[src/rtl/mcpu_gen2_if.sv]
// mcpu_gen2 memory port: req/ack handshake with address and
// data held stable until ack. master = core, slave = memory.
interface mcpu_gen2_if #(
  parameter int ADDR_W  = 8,
  parameter int INSTR_W = 16
) ();
  logic               mem_req;
  logic               mem_we;
  logic [ADDR_W-1:0]  mem_addr;
  logic [INSTR_W-1:0] mem_wdata;
  logic               mem_ack;
  logic [INSTR_W-1:0] mem_rdata;

  modport master (
    output mem_req,
    output mem_we,
    output mem_addr,
    output mem_wdata,
    input  mem_ack,
    input  mem_rdata
  );

  modport slave (
    input  mem_req,
    input  mem_we,
    input  mem_addr,
    input  mem_wdata,
    output mem_ack,
    output mem_rdata
  );
endinterface

[src/rtl/mcpu_gen2.sv]
// mcpu_gen2: parametrised multi-cycle core with external req/ack memory.
// Branches (JMP/BEQZ) exist only when MCPU_GEN2_BRANCH_EN is defined.
module mcpu_gen2 #(
  parameter int DATA_W = 8,
  parameter int REG_AW = 4,
  parameter int ADDR_W = 8
) (
  input  logic              clk,
  input  logic              reset,
  mcpu_gen2_if.master       mem,
  output logic              halted,
  output logic [ADDR_W-1:0] pc,
  input  logic [REG_AW-1:0] dbg_raddr,
  output logic [DATA_W-1:0] dbg_rdata
);
  localparam int INSTR_W = 4 + REG_AW + ADDR_W;
  localparam int NREG    = 2 ** REG_AW;

  localparam logic [3:0] OP_LI    = 4'd0;
  localparam logic [3:0] OP_MOV   = 4'd1;
  localparam logic [3:0] OP_ADD   = 4'd2;
  localparam logic [3:0] OP_SUB   = 4'd3;
  localparam logic [3:0] OP_XOR   = 4'd4;
  localparam logic [3:0] OP_OR    = 4'd5;
  localparam logic [3:0] OP_AND   = 4'd6;
  localparam logic [3:0] OP_STORE = 4'd7;
  localparam logic [3:0] OP_LOAD  = 4'd8;
  localparam logic [3:0] OP_HALT  = 4'd15;
`ifdef MCPU_GEN2_BRANCH_EN
  localparam logic [3:0] OP_JMP   = 4'd9;
  localparam logic [3:0] OP_BEQZ  = 4'd10;
`endif

  typedef enum logic [1:0] {
    S_FETCH,
    S_EXEC,
    S_MEM,
    S_HALT
  } state_t;

  state_t state;
  state_t state_nx;

  logic [INSTR_W-1:0] ir;
  logic [DATA_W-1:0]  rf [NREG];

  logic [3:0]        op;
  logic [REG_AW-1:0] rd;
  logic [REG_AW-1:0] rs;
  logic [REG_AW-1:0] rt;
  logic [ADDR_W-1:0] f;
  logic [DATA_W-1:0] imm;
  logic [DATA_W-1:0] rd_v;
  logic [DATA_W-1:0] a;
  logic [DATA_W-1:0] b;

  logic              wr_en;
  logic [DATA_W-1:0] wr_val;
  logic              fetch_done;

  assign op  = ir[INSTR_W-1 -: 4];
  assign rd  = ir[INSTR_W-5 -: REG_AW];
  assign f   = ir[ADDR_W-1:0];
  assign rs  = f[ADDR_W-1 -: REG_AW];
  assign rt  = f[ADDR_W-1-REG_AW -: REG_AW];
  assign imm = DATA_W'(f);

  assign rd_v = rf[rd];
  assign a    = rf[rs];
  assign b    = rf[rt];

  assign dbg_rdata = rf[dbg_raddr];
  assign halted    = (state == S_HALT);

  assign fetch_done = (state == S_FETCH) && mem.mem_ack;

  always_ff @(posedge clk) begin
    if (!reset) begin
      state <= S_FETCH;
    end else begin
      state <= state_nx;
    end
  end

  always_comb begin
    state_nx = state;
    unique case (state)
      S_FETCH: begin
        if (mem.mem_ack) state_nx = S_EXEC;
      end
      S_EXEC: begin
        case (op)
          OP_STORE, OP_LOAD: state_nx = S_MEM;
          OP_HALT:           state_nx = S_HALT;
          default:           state_nx = S_FETCH;
        endcase
      end
      S_MEM: begin
        if (mem.mem_ack) state_nx = S_FETCH;
      end
      S_HALT: begin
        state_nx = S_HALT;
      end
    endcase
  end

  // Bus outputs are pure functions of state, so they hold until ack.
  always_comb begin
    mem.mem_req   = 1'b0;
    mem.mem_we    = 1'b0;
    mem.mem_addr  = '0;
    mem.mem_wdata = '0;
    if (reset) begin
      unique case (state)
        S_FETCH: begin
          mem.mem_req  = 1'b1;
          mem.mem_addr = pc;
        end
        S_MEM: begin
          mem.mem_req  = 1'b1;
          mem.mem_addr = f;
          if (op == OP_STORE) begin
            mem.mem_we    = 1'b1;
            mem.mem_wdata = INSTR_W'(rd_v);
          end
        end
        S_EXEC, S_HALT: begin
          mem.mem_req = 1'b0;
        end
      endcase
    end
  end

  always_comb begin
    wr_en  = 1'b0;
    wr_val = '0;
    if (state == S_EXEC) begin
      wr_en = 1'b1;
      case (op)
        OP_LI:   wr_val = imm;
        OP_MOV:  wr_val = a;
        OP_ADD:  wr_val = a + b;
        OP_SUB:  wr_val = a - b;
        OP_XOR:  wr_val = a ^ b;
        OP_OR:   wr_val = a | b;
        OP_AND:  wr_val = a & b;
        default: wr_en  = 1'b0;
      endcase
    end else if (state == S_MEM && mem.mem_ack && op == OP_LOAD) begin
      wr_en  = 1'b1;
      wr_val = DATA_W'(mem.mem_rdata);
    end
  end

  always_ff @(posedge clk) begin
    if (!reset) begin
      for (int i = 0; i < NREG; i++) rf[i] <= '0;
    end else if (wr_en) begin
      rf[rd] <= wr_val;
    end
  end

  always_ff @(posedge clk) begin
    if (!reset) begin
      ir <= '0;
    end else if (fetch_done) begin
      ir <= mem.mem_rdata;
    end
  end

`ifdef MCPU_GEN2_BRANCH_EN
  logic take;

  assign take = (state == S_EXEC) &&
                ((op == OP_JMP) ||
                 ((op == OP_BEQZ) && (rd_v == '0)));

  always_ff @(posedge clk) begin
    if (!reset) begin
      pc <= '0;
    end else if (fetch_done) begin
      pc <= pc + ADDR_W'(1);
    end else if (take) begin
      pc <= f;
    end
  end
`else
  always_ff @(posedge clk) begin
    if (!reset) begin
      pc <= '0;
    end else if (fetch_done) begin
      pc <= pc + ADDR_W'(1);
    end
  end
`endif
endmodule

[src/flat_wrapper.sv]
// flat-port wrapper written by rule: the top's interface ports become plain ports
module mcpu_gen2_flat 
#(
  parameter int DATA_W = 8,
  parameter int REG_AW = 4,
  parameter int ADDR_W = 8
)
  (clk, reset, halted, pc, dbg_raddr, dbg_rdata, mem_mem_req, mem_mem_we, mem_mem_addr, mem_mem_wdata, mem_mem_ack, mem_mem_rdata);
  mcpu_gen2_if #(.ADDR_W(ADDR_W), .INSTR_W(16)) mem_i ();
  input  logic clk;
  input  logic reset;
  output logic halted;
  output logic [ADDR_W-1:0] pc;
  input  logic [REG_AW-1:0] dbg_raddr;
  output logic [DATA_W-1:0] dbg_rdata;
  output wire logic [$bits(mem_i.mem_req)-1:0] mem_mem_req;
  output wire logic [$bits(mem_i.mem_we)-1:0] mem_mem_we;
  output wire logic [$bits(mem_i.mem_addr)-1:0] mem_mem_addr;
  output wire logic [$bits(mem_i.mem_wdata)-1:0] mem_mem_wdata;
  input wire logic [$bits(mem_i.mem_ack)-1:0] mem_mem_ack;
  input wire logic [$bits(mem_i.mem_rdata)-1:0] mem_mem_rdata;
  assign mem_mem_req = mem_i.mem_req;
  assign mem_mem_we = mem_i.mem_we;
  assign mem_mem_addr = mem_i.mem_addr;
  assign mem_mem_wdata = mem_i.mem_wdata;
  assign mem_i.mem_ack = mem_mem_ack;
  assign mem_i.mem_rdata = mem_mem_rdata;
  mcpu_gen2 #(.DATA_W(DATA_W), .REG_AW(REG_AW), .ADDR_W(ADDR_W)) u_core (.clk(clk), .reset(reset), .mem(mem_i), .halted(halted), .pc(pc), .dbg_raddr(dbg_raddr), .dbg_rdata(dbg_rdata));
endmodule
[config.mk]
export PLATFORM = asap7
export DESIGN_NAME = mcpu_gen2_flat
export DESIGN_NICKNAME = d
export VERILOG_FILES = /design/src/rtl/mcpu_gen2_if.sv /design/src/rtl/mcpu_gen2.sv /design/src/flat_wrapper.sv
export SDC_FILE = /design/constraint.sdc
export NUM_CORES = 1
export LEC_CHECK = 0
export BUFFER_PORTS_ARGS = -buffer_cell BUFx2_ASAP7_75t_R
export CAP_MARGIN = 20
export CORE_MARGIN = 0.5
export CORE_UTILIZATION = 40
export CORNER = TC
export CTS_BUF_LIST = BUFx4_ASAP7_75t_R
export CTS_CLUSTER_SIZE = 30
export DETAILED_ROUTE_END_ITERATION = 6
export GPL_ROUTABILITY_DRIVEN = 0
export SYNTH_ARGS = -nofsm -noshare
export SYNTH_HDL_FRONTEND = slang
export SYNTH_SLANG_ARGS = --single-unit
[constraint.sdc]
# times in ps, capacitances in fF
create_clock -name clk -period 750 [get_ports clk]
set_clock_uncertainty 15 [all_clocks]
set_input_delay 37.5 -clock clk [delete_from_list [all_inputs] [get_ports clk]]
set_output_delay 37.5 -clock clk [all_outputs]
set_load 0.5 [all_outputs]
# Word level (Yosys, flattened, before mapping)
# Memory sizes are Yosys's and may differ from the RTL's. A register that Yosys moved wholly into a read port is not among the register bits.
# Index checks and enable logic that the tools add are counted.
dict set report word_totals {
  ff_bits 26
  latch_bits 0
  mem_bits_rw 128
  mem_bits_ro 0
  inputBits 23
  output_inout_bits 43
  word_cells 68
  mem_count 1
}
# memory words word_bits read_ports rd_ports_with_merged_regs write_ports line_no
set memory_table {}
lappend memory_table {u_core.rf 16 8 4 3 16 mcpu_gen2.sv:45} ;# logic [DATA_W-1:0] rf [NREG];
dict set report op_classes {
  add_sub_neg 3
  n_mul 0
  div 0
  magnitude_cmp 0
  n_eq_ne 14
  shift 0
  muxes 33
  bitwise_logic 3
  reduce_logical 11
}
# operator n
set op_table {}
lappend op_table {{one-hot mux 8 bit (7 select lines)} 1}
lappend op_table {{two-way mux 8 bit} 5}
lappend op_table {{two-way mux 16 bit} 2}
lappend op_table {{two-way mux 4 bit} 7}
lappend op_table {{equality test 4 x 3 -> 1 bit (second input constant)} 4}
lappend op_table {{one-hot mux 8 bit (2 select lines)} 1}
lappend op_table {{two-way mux 1 bit} 12}
lappend op_table {{adder 8 x 1 -> 8 bit (second input constant)} 1}
lappend op_table {{adder 8 bit} 1}
lappend op_table {{bitwise AND 8 bit} 1}
lappend op_table {{equality test 4 x 2 -> 1 bit (second input constant)} 2}
lappend op_table {{equality test 4 bit (second input constant)} 2}
lappend op_table {{bitwise OR 8 bit} 1}
lappend op_table {{one-hot mux 2 bit (4 select lines)} 1}
lappend op_table {{OR reduction 8 bit} 1}
lappend op_table {{subtractor 8 bit} 1}
lappend op_table {{XOR 8 bit} 1}
lappend op_table {{OR reduction 7 bit} 1}
lappend op_table {{OR reduction 2 bit} 3}
lappend op_table {{equality test 2 bit (second input constant)} 2}
lappend op_table {{equality test 4 x 1 -> 1 bit (second input constant)} 1}
lappend op_table {{zero test 4 bit} 1}
lappend op_table {{two-way mux 2 bit} 2}
lappend op_table {{inequality test 2 bit (second input constant)} 2}
lappend op_table {{6 further kinds} 8}

# Depth between registers and ports, before layout
# Gate-level depths: netlist of the first run.
dict set report logic_depth {
  ltp_word 10
  depth_mapped 17
  depth_no_buf 13
}

# Worst setup path before layout of the first run
# OpenSTA, ideal clock, no wires.
dict set report synth_path {
  kind {reg-to-reg}
  startpoint {register (tool-made name)}
  endpoint {memory u_core.rf[1][2]}
  setup_time_ps 21.3
  arrival_ps 510.8
  required_ps 713.7
  setup_slack_ps 202.9
  path_stages_with_launch 15
  n_path_buf 3
  synth_period_minus_slack_ps 547.1
  path_cell_list {DFFHQNx1 -> BUFx3 -> BUFx2 -> OA211x2 -> OA33x2 -> AND2x2 -> AO222x2 -> OA21x2 -> FAx1 -> INVx1 -> AO221x1 -> AO21x1 -> AOI22x1 -> BUFx2 -> OAI21x1}
}
# item line_no
set synth_rtl {}
lappend synth_rtl {{to (decl)} mcpu_gen2.sv:45}

==> flow_summary.json, run 1 <==
{
  "grt_pass1_wl_mm": 8.95,
  "arrival_ps": 749,
  "ctsResizeCount": 0,
  "dpl_cell_area_um2": 197,
  "synth.distinct_cells": 48,
  "synthArstFlopShare_pct": 0,
  "holdCritPathClass": "input pin to register",
  "hold_violations": 0,
  "fmax_ghz": 1.45,
  "gr-total-overflow": 0,
  "ir_drop_mv": 1.32,
  "die_h_um": 23.2,
  "setup_violations": 0,
  "powerDensity_nw_per_um2": 3500,
  "setup_ws_ps": 60.9,
  "grt_pass1_vias": 14500,
  "drt-total-wl_mm": 6.32,
  "worst_slew_pin_slew_ps": 268,
  "start_kind": "register",
  "ios": 66,
  "multi_input_area_um2": 129,
  "start_util_pct": 40.3,
  "syn_to_final_growth_pct": 3.27,
  "p_seq_share_pct": 38.4,
  "worst-endpoint-required_ps": 810,
  "slew-limit-headroom_pct": 16.2,
  "ctsHtreeMaxLevel": 4,
  "endpoint_kind": "register",
  "dr.pass1.iters": 4,
  "clk_pin_slew_ps": 31,
  "cell_internal_pwr_mw": 0.445,
  "dp_slack_ps": 120,
  "fin_area_um2": 204,
  "coreArea_um2": 491,
  "cts.root.buffer_cell": "BUFx4",
  "cts.sinks": 166,
  "hp-start": "mem_mem_rdata[10]",
  "regArea_um2": 48.5,
  "clock_latency_ps": 89,
  "switching_share_pct": 37.7,
  "drc_errors": 0,
  "diodes": 0,
  "comb_power_share_pct": 39.3,
  "die_area_um2": 540,
  "postCtsSetupBuffers": 0,
  "cts.path.max_buffers": 2,
  "die_w_um": 23.2,
  "fillers": 2520,
  "vias": 17600,
  "finish.net_count": 1789,
  "min_period_over_period_pct": 91.9,
  "vias_per_cell": 9.07,
  "ctsHoldBuffers": 44,
  "pwr-share-clk_pct": 22.4,
  "gr-usage-all-layers_pct": 13.9,
  "drv_cap": 0,
  "period_needed_ps": 689,
  "numPortBuffers": 57,
  "yosys_warnings": 1,
  "synth_ff_type": "DFFHQNx1",
  "yosysSeqAreaShare_pct": 24.5,
  "critPathKind": "register to register",
  "drt-initial-drc-count": 562,
  "synth_area_um2": 198,
  "cts_tree": "done",
  "drv_slew": 0,
  "worst-path-max-fanout": 95,
  "postSynthCellCount": 1765,
  "synth_area_per_cell_um2": 0.112,
  "grt_setup_unrepaired": "false",
  "wl_per_cell_um": 3.25,
  "dp_hpwl_mm": 4.37,
  "p_leak_nw": 189,
  "power.switching_mw": 0.270,
  "status": "completed",
  "finalSetupTns_ps": 0,
  "antenna_left": 0,
  "drive_gt1_share_pct": 33.4,
  "grt_max_degree": 96,
  "num_rows": 82,
  "cts_buffers": 17,
  "ys_ff_latch": 166
}
## layout make-up
| class | instances | share of cell area (%) |
|---|---|---|
| timing repair buffer | 126 | 5.15 |
| sequential | 166 | 23.7 |
| clock buffer | 17 | 0.849 |
| inverter | 172 | 3.70 |
| tie | 8 | 0.171 |
| clock inverter | 15 | 0.849 |
| tap | 164 | 2.34 |
| multi-input combinational | 1274 | 63.2 |
## cell usage after synthesis, types with 2 or more instances
| master | count | share of area (%) |
|---|---|---|
| INVx2 | 3 | 0.088 |
| NOR2x1 | 28 | 1.2 |
| NAND3x1 | 4 | 0.32 |
| AOI22x1 | 2 | 0.15 |
| BUFx3 | 9 | 0.40 |
| OR3x1 | 109 | 4.8 |
| XNOR2x1 | 5 | 0.44 |
| NAND2x2 | 3 | 0.22 |
| MAJx2 | 3 | 0.20 |
| NAND2x1 | 267 | 12 |
| AO32x1 | 3 | 0.18 |
| OA31x2 | 2 | 0.22 |
| INVx1 | 169 | 3.7 |
| AOI21x1 | 4 | 0.24 |
| AO22x1 | 19 | 1.3 |
| BUFx4f | 3 | 0.18 |
| BUFx12f | 4 | 0.53 |
| OA211x2 | 242 | 14 |
| AND2x4 | 7 | 0.52 |
| AO21x2 | 11 | 0.57 |
| OR4x1 | 7 | 0.36 |
| AO21x1 | 143 | 6.3 |
| BUFx6f | 8 | 0.59 |
| AO32x2 | 2 | 0.13 |
| OR2x2 | 15 | 0.66 |
| AND4x1 | 8 | 0.41 |
| AND2x2 | 74 | 3.3 |
| BUFx2 | 128 | 4.7 |
| OR3x2 | 3 | 0.15 |
| AO221x1 | 42 | 3.1 |
| OAI21x1 | 38 | 2.2 |
| AND3x1 | 157 | 6.9 |
| XNOR2x2 | 15 | 1.2 |
| OA33x2 | 15 | 1.1 |
| DFFHQNx1 | 166 | 24 |
| NOR3x1 | 5 | 0.41 |
| OA21x2 | 31 | 1.6 |
## sequential cells by signal, summed over array words and instances (netlist names), named ones only
name / flops
u_core.rf: 128
u_core.ir: 16
u_core.pc: 8
u_core.state: 2
## power groups by stage
stage / clock [mW] / sequential (mW) / combinational [mW]
after floorplan: 0 / 0.281 / 0.249
after global placement: 0 / 0.286 / 0.268
after detailed placement: 0 / 0.286 / 0.270
after CTS: 0.160 / 0.274 / 0.275
after global routing: 0.167 / 0.275 / 0.289
final: 0.160 / 0.274 / 0.281
## worst paths after layout
path,to,depth (start not counted),slack (ps)
worst max-delay path,u_core.rf[10][4],13,61
worst min-delay path,u_core.ir[10],4,7
worst max register to register,u_core.rf[10][4],13,61
worst min register to register,u_core.rf[1][2],2,54
## stage by stage
| step | utilization (%) | power (mW) | instances | hold slack [ps] |
|---|---|---|---|---|
| after global placement | 40.0 | 0.554 | 1860 | 52.9 |
| after detailed placement | 40.2 | 0.556 | 1862 | 53.9 |
| after CTS | 41.5 | 0.709 | 1938 | 0.0119 |
| after floorplan | - | 0.530 | 1772 | 38.9 |
| final | 41.6 | 0.715 | 1942 | 6.68 |
| after global routing | 41.6 | 0.731 | 1942 | 0.910 |
## layout by cell type (no fill, tap or decap), drive strengths merged, types with 3 or more instances in the layout
cell type and count:
OR3 112, OA33 15, AO221 43, AOI21 4, BUF 143, DFFHQN 166
AND4 8, NAND2 270, XNOR2 20, OR2 15, INV 185, OR4 7
NAND3 4, OA211 242, TIELO 8, AO21 154, AO32 5, OA21 31
NOR2 28, NOR3 5, AO22 19, AND3 157, MAJ 3, OAI21 38
AND2 81
## kinds of logic (layout without fill, tap and decap cells)
family                   after synthesis  count (layout)  share of synthesized area (%)
adder cells (fa/ha/maj)                4               4                          0.302
AO/OA/AOI/OAI                        562             562                           32.1
buffers and inverters                324             330                           10.2
other                                  1               8                         0.0221
XOR/XNOR                              21              21                           1.74
flip-flops                           166             166                           24.5
AND/OR/NAND/NOR                      687             687                           31.1
## metal layers
| layer | wire, um | part of all wire, % | track usage (%) | vias up |
|---|---|---|---|---|
| M2 | 2310 | 37 | 33.1 | 9756 |
| M1 | - | - | - | 6252 |
| M7 | 0 | 0 | 0 | - |
| M3 | 3020 | 48 | 27.7 | 1470 |
| M5 | 153 | 2.4 | 2.95 | 2 |
| M4 | 823 | 13 | 3.80 | 125 |
| M6 | 0 | 0 | 0 | 0 |
## critical path, cell delays in order, from the launching register on
cell	delay [ps]
DFFHQNx3	77
BUFx10	39
OA211x2	96
OR3x1	33
AND3x1	20
NOR2x1	29
INVx1	32
OR4x1	43
AND4x1	19
OA211x2	43
OR4x1	44
NAND3x1	15
AO32x2	55
AO21x2	31
(Power assumes the default switching activity.)
==> inputs of run 2 (changes only) <==
--- a/config.mk
+++ b/config.mk
@@ -8,12 +8,13 @@
 export BUFFER_PORTS_ARGS = -buffer_cell BUFx2_ASAP7_75t_R
 export CAP_MARGIN = 20
 export CORE_MARGIN = 0.5
-export CORE_UTILIZATION = 40
+export CORE_UTILIZATION = 50
 export CORNER = TC
 export CTS_BUF_LIST = BUFx4_ASAP7_75t_R
 export CTS_CLUSTER_SIZE = 30
 export DETAILED_ROUTE_END_ITERATION = 6
 export GPL_ROUTABILITY_DRIVEN = 0
+export PLACE_DENSITY = 0.69
 export SYNTH_ARGS = -nofsm -noshare
 export SYNTH_HDL_FRONTEND = slang
 export SYNTH_SLANG_ARGS = --single-unit
==> run 2 against run 1 <==
Effect of this change: register-to-register slack better by 42 ps; sequential share of layout area is 0.27 points higher; first-iteration DRC count grew 23%; cell count fell by 1.3%; global-route usage is 2.4 points higher; final area down 1.1%; clock power about the same; largest cell class unchanged.
==> flow_summary.json, run 2 (same netlist as run 1, synthesis figures left out) <==
{
  "status": "completed",
  "fmax_ghz": 1.55,
  "drive_gt1_share_pct": 33.1,
  "clk_pin_slew_ps": 29,
  "die_w_um": 20.9,
  "wl_per_cell_um": 3.14,
  "cts.root.buffer_cell": "BUFx4",
  "dp_hpwl_mm": 4.18,
  "worst-path-max-fanout": 48,
  "post-route-util_pct": 51.7,
  "ir_drop_mv": 1.27,
  "num_rows": 73,
  "multi_input_area_um2": 129,
  "setup_ws_ps": 103,
  "numPortBuffers": 57,
  "dr.pass1.iters": 7,
  "comb_power_share_pct": 38.6,
  "worst_slew_pin_slew_ps": 278,
  "vias": 17700,
  "syn_to_final_growth_pct": 2.10,
  "antenna_left": 0,
  "endpoint_kind": "register",
  "p_seq_share_pct": 39.1,
  "final_common_cell": "NAND2x1",
  "powerDensity_nw_per_um2": 3510,
  "largest_register": "u_core.rf",
  "pwr-share-clk_pct": 22.3,
  "regArea_um2": 48.5,
  "start_kind": "register",
  "grt_setup_unrepaired": "false",
  "largest_reg_flops": 128,
  "setup_violations": 0,
  "drc_errors": 0,
  "drt-initial-drc-count": 694,
  "top_regs": "u_core.rf: 128 flops, u_core.ir: 16 flops, u_core.pc: 8 flops",
  "cts.sinks": 166,
  "period_needed_ps": 647,
  "hold_violations": 0,
  "slew-limit-headroom_pct": 13.2,
  "start_util_pct": 50.6,
  "postCtsSetupBuffers": 0,
  "coreArea_um2": 391,
  "most-common-layout-cells": "NAND2x1, OA211x2, INVx1",
  "clock_latency_ps": 84,
  "critPathKind": "register to register",
  "dp_slack_ps": 128,
  "ctsHtreeMaxLevel": 4,
  "cts.path.max_buffers": 2,
  "p_leak_nw": 187,
  "arrival_ps": 696,
  "min_period_over_period_pct": 86.3,
  "drt-total-wl_mm": 6.03,
  "diodes": 0,
  "switching_share_pct": 37.5,
  "grt_max_degree": 66,
  "finish.net_count": 1781,
  "finalSetupTns_ps": 0,
  "drv_cap": 0,
  "holdCritPathClass": "input pin to register",
  "fillers": 2088,
  "cts_tree": "done",
  "gr-usage-all-layers_pct": 16.3,
  "grt_pass1_wl_mm": 8.64,
  "cell_internal_pwr_mw": 0.442,
  "worst-endpoint-required_ps": 799,
  "power.switching_mw": 0.266,
  "ios": 66,
  "vias_per_cell": 9.23,
  "drv_slew": 0,
  "gr-total-overflow": 0,
  "grt_pass1_vias": 14600,
  "die_h_um": 20.9,
  "cts_buffers": 17,
  "die_area_um2": 436
}
run 2: cell count changes in the layout (fill, tap and decap cells not counted), sizes merged:
| cell | previous run | this run |
|---|---|---|
| INV | 185 | 187 |
| CKINVDC | 2 | 0 |
| BUF | 143 | 135 |
run 2: through the flow:
step,std cells,power (mW),instance area [um2],hold slack (ps)
floorplan,1772,0.530,198,38.9
global placement,1841,0.550,196,54.2
detailed placement,1841,0.552,196,54.1
CTS,1912,0.701,202,0.493
global route,1916,0.723,202,1.01
finish,1916,0.708,202,6.56
run 2: repair_timing:
action	4_1_cts	5_1_grt
resized for setup	0	0
hold buffers	39	4
endpoints found under the hold margin	29	7
run 2: final timing paths:
path / from / to / slack (ps) / depth (start not counted)
setup / recovery: register / u_core.rf[11][2] / 103 / 13
hold / removal: mem_mem_rdata[11] / register / 7 / 4
hold reg to reg: u_core.rf[15][2] / u_core.rf[15][2] / 55 / 2
setup reg to reg: register / u_core.rf[11][2] / 103 / 13
run 2: worst max-delay path, stage by stage, from the launching register on:
cell      delay [ps]
DFFHQNx3         110
BUFx6f            52
OA211x2           49
OA33x2            44
NAND2x2           22
OAI21x1           16
AO222x2           42
OA21x2            23
FAx1              61
INVx1             12
AO221x1           28
AO21x1            19
AOI22x1           70
OAI21x1           34
run 2: cell type report:
| cell class | instances | area share (%) |
|---|---|---|
| Clock buffer | 17 | 0.859 |
| Sequential cell | 166 | 24.0 |
| Inverter | 172 | 3.75 |
| Tie cell | 8 | 0.173 |
| Tap cell | 146 | 2.11 |
| Timing Repair Buffer | 118 | 4.52 |
| Clock inverter | 15 | 0.657 |
| Multi-Input combinational cell | 1274 | 63.9 |
run 2: power by group through the flow:
stage / sequential (mW) / clock (mW) / combinational (mW)
finish: 0.277 / 0.158 / 0.273
global route: 0.277 / 0.164 / 0.281
CTS: 0.277 / 0.156 / 0.268
detailed placement: 0.288 / 0 / 0.263
global placement: 0.288 / 0 / 0.261
floorplan: 0.281 / 0 / 0.249
run 2: layer usage:
layer	part of all wire [%]	vias to the layer above	wire [um]	track usage, %
M7	0	-	0	0
M6	0.13	0	8	0
M5	2.0	6	119	2.66
M4	16	131	943	4.55
M3	48	1696	2890	32.5
M2	34	9620	2070	39.6
M1	-	6238	-	-
==> inputs of run 3 (changes only) <==
--- a/config.mk
+++ b/config.mk
@@ -7,6 +7,8 @@
 export LEC_CHECK = 0
 export BUFFER_PORTS_ARGS = -buffer_cell BUFx2_ASAP7_75t_R
 export CAP_MARGIN = 20
+export CELL_PAD_IN_SITES_DETAIL_PLACEMENT = 0
+export CELL_PAD_IN_SITES_GLOBAL_PLACEMENT = 1
 export CORE_MARGIN = 0.5
 export CORE_UTILIZATION = 50
 export CORNER = TC
@@ -14,7 +16,7 @@
 export CTS_CLUSTER_SIZE = 30
 export DETAILED_ROUTE_END_ITERATION = 6
 export GPL_ROUTABILITY_DRIVEN = 0
-export PLACE_DENSITY = 0.69
+export PLACE_DENSITY_LB_ADDON = 0.1
 export SYNTH_ARGS = -nofsm -noshare
 export SYNTH_HDL_FRONTEND = slang
 export SYNTH_SLANG_ARGS = --single-unit
==> run 3 against run 2 <==
Effect of this change: fmax fell by 4.7%; flip-flop and latch count stayed put; largest cell class unchanged; combinational power grew 2%.
==> flow_summary.json, run 3 (same netlist as run 1, synthesis figures left out) <==
{
  "status": "completed",
  "setup_violations": 0,
  "cts.sinks": 166,
  "clock_latency_ps": 82,
  "cp_slowest_cell": "OA211x2",
  "ios": 66,
  "drt-total-wl_mm": 6.44,
  "drt-initial-drc-count": 462,
  "vias_per_cell": 9.17,
  "hold_violations": 0,
  "die_h_um": 20.9,
  "drv_cap": 0,
  "r2r_cells": 14,
  "coreArea_um2": 391,
  "powerDensity_nw_per_um2": 3500,
  "cts.root.buffer_cell": "BUFx4",
  "cpMostUsedCell": "OAI21x1",
  "drive_gt1_share_pct": 33.4,
  "fmax_ghz": 1.47,
  "postCtsSetupBuffers": 0,
  "grt_max_degree": 86,
  "holdCritPathClass": "input pin to register",
  "largest_reg_flops": 128,
  "largest_register": "u_core.rf",
  "finish.net_count": 1788,
  "ctsResizeCount": 0,
  "ctsHtreeMaxLevel": 4,
  "max_stage_delay_ps": 94,
  "grt_use_m2_pct": 41.8,
  "gr-usage-all-layers_pct": 17.5,
  "numPortBuffers": 57,
  "finalSetupTns_ps": 0,
  "vias": 17600,
  "drc_errors": 0,
  "critPathKind": "register to register",
  "cp-endpoint": "u_core.rf[5][2]",
  "ctsHoldBuffers": 43,
  "r2r_end": "u_core.rf[5][2]",
  "critPathBufInv": 3,
  "most-common-layout-cells": "NAND2x1, OA211x2, INVx1",
  "drv_slew": 0,
  "start_kind": "register",
  "cts.path.max_buffers": 2,
  "start_util_pct": 50.6,
  "use_m4_pct": 4.22,
  "diodes": 0,
  "grt.busiest_layer": "M2",
  "gr-total-overflow": 0,
  "num_rows": 73,
  "endpoint_kind": "register",
  "grt_util_m3_pct": 35.5,
  "syn_to_final_growth_pct": 2.28,
  "wl_per_cell_um": 3.35,
  "min_period_over_period_pct": 90.5,
  "die_w_um": 20.9,
  "grt_pass1_vias": 14500,
  "worst-endpoint-required_ps": 800,
  "cts_buffers": 17,
  "final_common_cell": "NAND2x1",
  "antenna_left": 0,
  "cp_cell_sequence": "BUFx6f > OA211x2 > OA33x2 > NAND2x2 > OAI21x1 > AO222x2 > OA21x2 > FAx1 > INVx1 > AO221x1 > AO21x1 > AOI22x1 > BUFx3 > OAI21x1",
  "clk_pin_slew_ps": 30,
  "grt_pass1_wl_mm": 9.03,
  "r2r_setup_slack_ps": 71,
  "dp_hpwl_mm": 4.35,
  "arrival_ps": 729,
  "cp.depth": 14,
  "cts_tree": "done",
  "setup_ws_ps": 71.2,
  "grt_setup_unrepaired": "false",
  "period_needed_ps": 679,
  "top_regs": "u_core.rf: 128 flops, u_core.ir: 16 flops, u_core.pc: 8 flops",
  "slew-limit-headroom_pct": 17.7,
  "p_leak_nw": 187,
  "die_area_um2": 436,
  "worst_slew_pin_slew_ps": 263,
  "cp_top_family": "compound AO/OA/AOI/OAI gates",
  "ir_drop_mv": 1.41,
  "dr.pass1.iters": 4,
  "worst-path-max-fanout": 65,
  "dp_slack_ps": 113
}
-- run 3: changes by cell type in the layout (fill, tap and decap cells not counted) --
cell	delta
INVx2	+1
INVx4	+2
BUFx3	+1
INVx5	+2
BUFx4	+1
BUFx2	+6
INVx6	-6
-- run 3: report_power, final --
part           internal [mW]  switching, mW  total (mW)
clock network         0.0504          0.103       0.153
registers              0.266        0.00897       0.275
logic                  0.127          0.152       0.279
-- run 3: layout make-up --
class	instances	area (um2)
fill	2252	188
multi-input combinational	1274	129
sequential	166	48.5
timing repair buffer	125	9.65
inverter	172	7.57
tap	146	4.26
clock buffer	18	1.84
clock inverter	14	1.06
tie	8	0.350
-- run 3: routing by layer --
metal	wire length, um	vias to the layer above
M3	3140	1462
M1	-	6252
M7	0	-
M5	126	2
M2	2380	9797
M6	5	0
M4	789	113
-- run 3: worst min-delay path: cells and delay by family --
kind	cells	cell delay [ps]
buffers and inverters	3	54
AOI/OAI and AO/OA	1	32
-- run 3: per-stage QoR --
| step | util, % | cells | total power [mW] | hold slack (ps) | cell area [um2] |
|---|---|---|---|---|---|
| floorplan | - | 1772 | 0.530 | 38.9 | 198 |
| global placement | 50.1 | 1842 | 0.555 | 55.6 | 196 |
| detailed placement | 50.1 | 1842 | 0.555 | 55.3 | 196 |
| CTS | 51.7 | 1917 | 0.702 | 0.378 | 202 |
| global route | 51.8 | 1923 | 0.723 | 1.29 | 202 |
| finish | 51.8 | 1923 | 0.708 | 9.47 | 202 |
-- run 3: worst min-delay path by stage --
stage / start / cells past startpoint / to / slack, ps
global route: mem_mem_rdata[4] / 4 / register / 1
CTS: reset / 3 / u_core.pc[6] / 0.4
finish: mem_mem_rdata[4] / 4 / register / 9
global placement: u_core.rf[15][2] / 2 / u_core.rf[15][2] / 56
floorplan: mem_mem_ack / 2 / u_core.state[1] / 39
detailed placement: u_core.rf[7][2] / 2 / u_core.rf[7][2] / 55
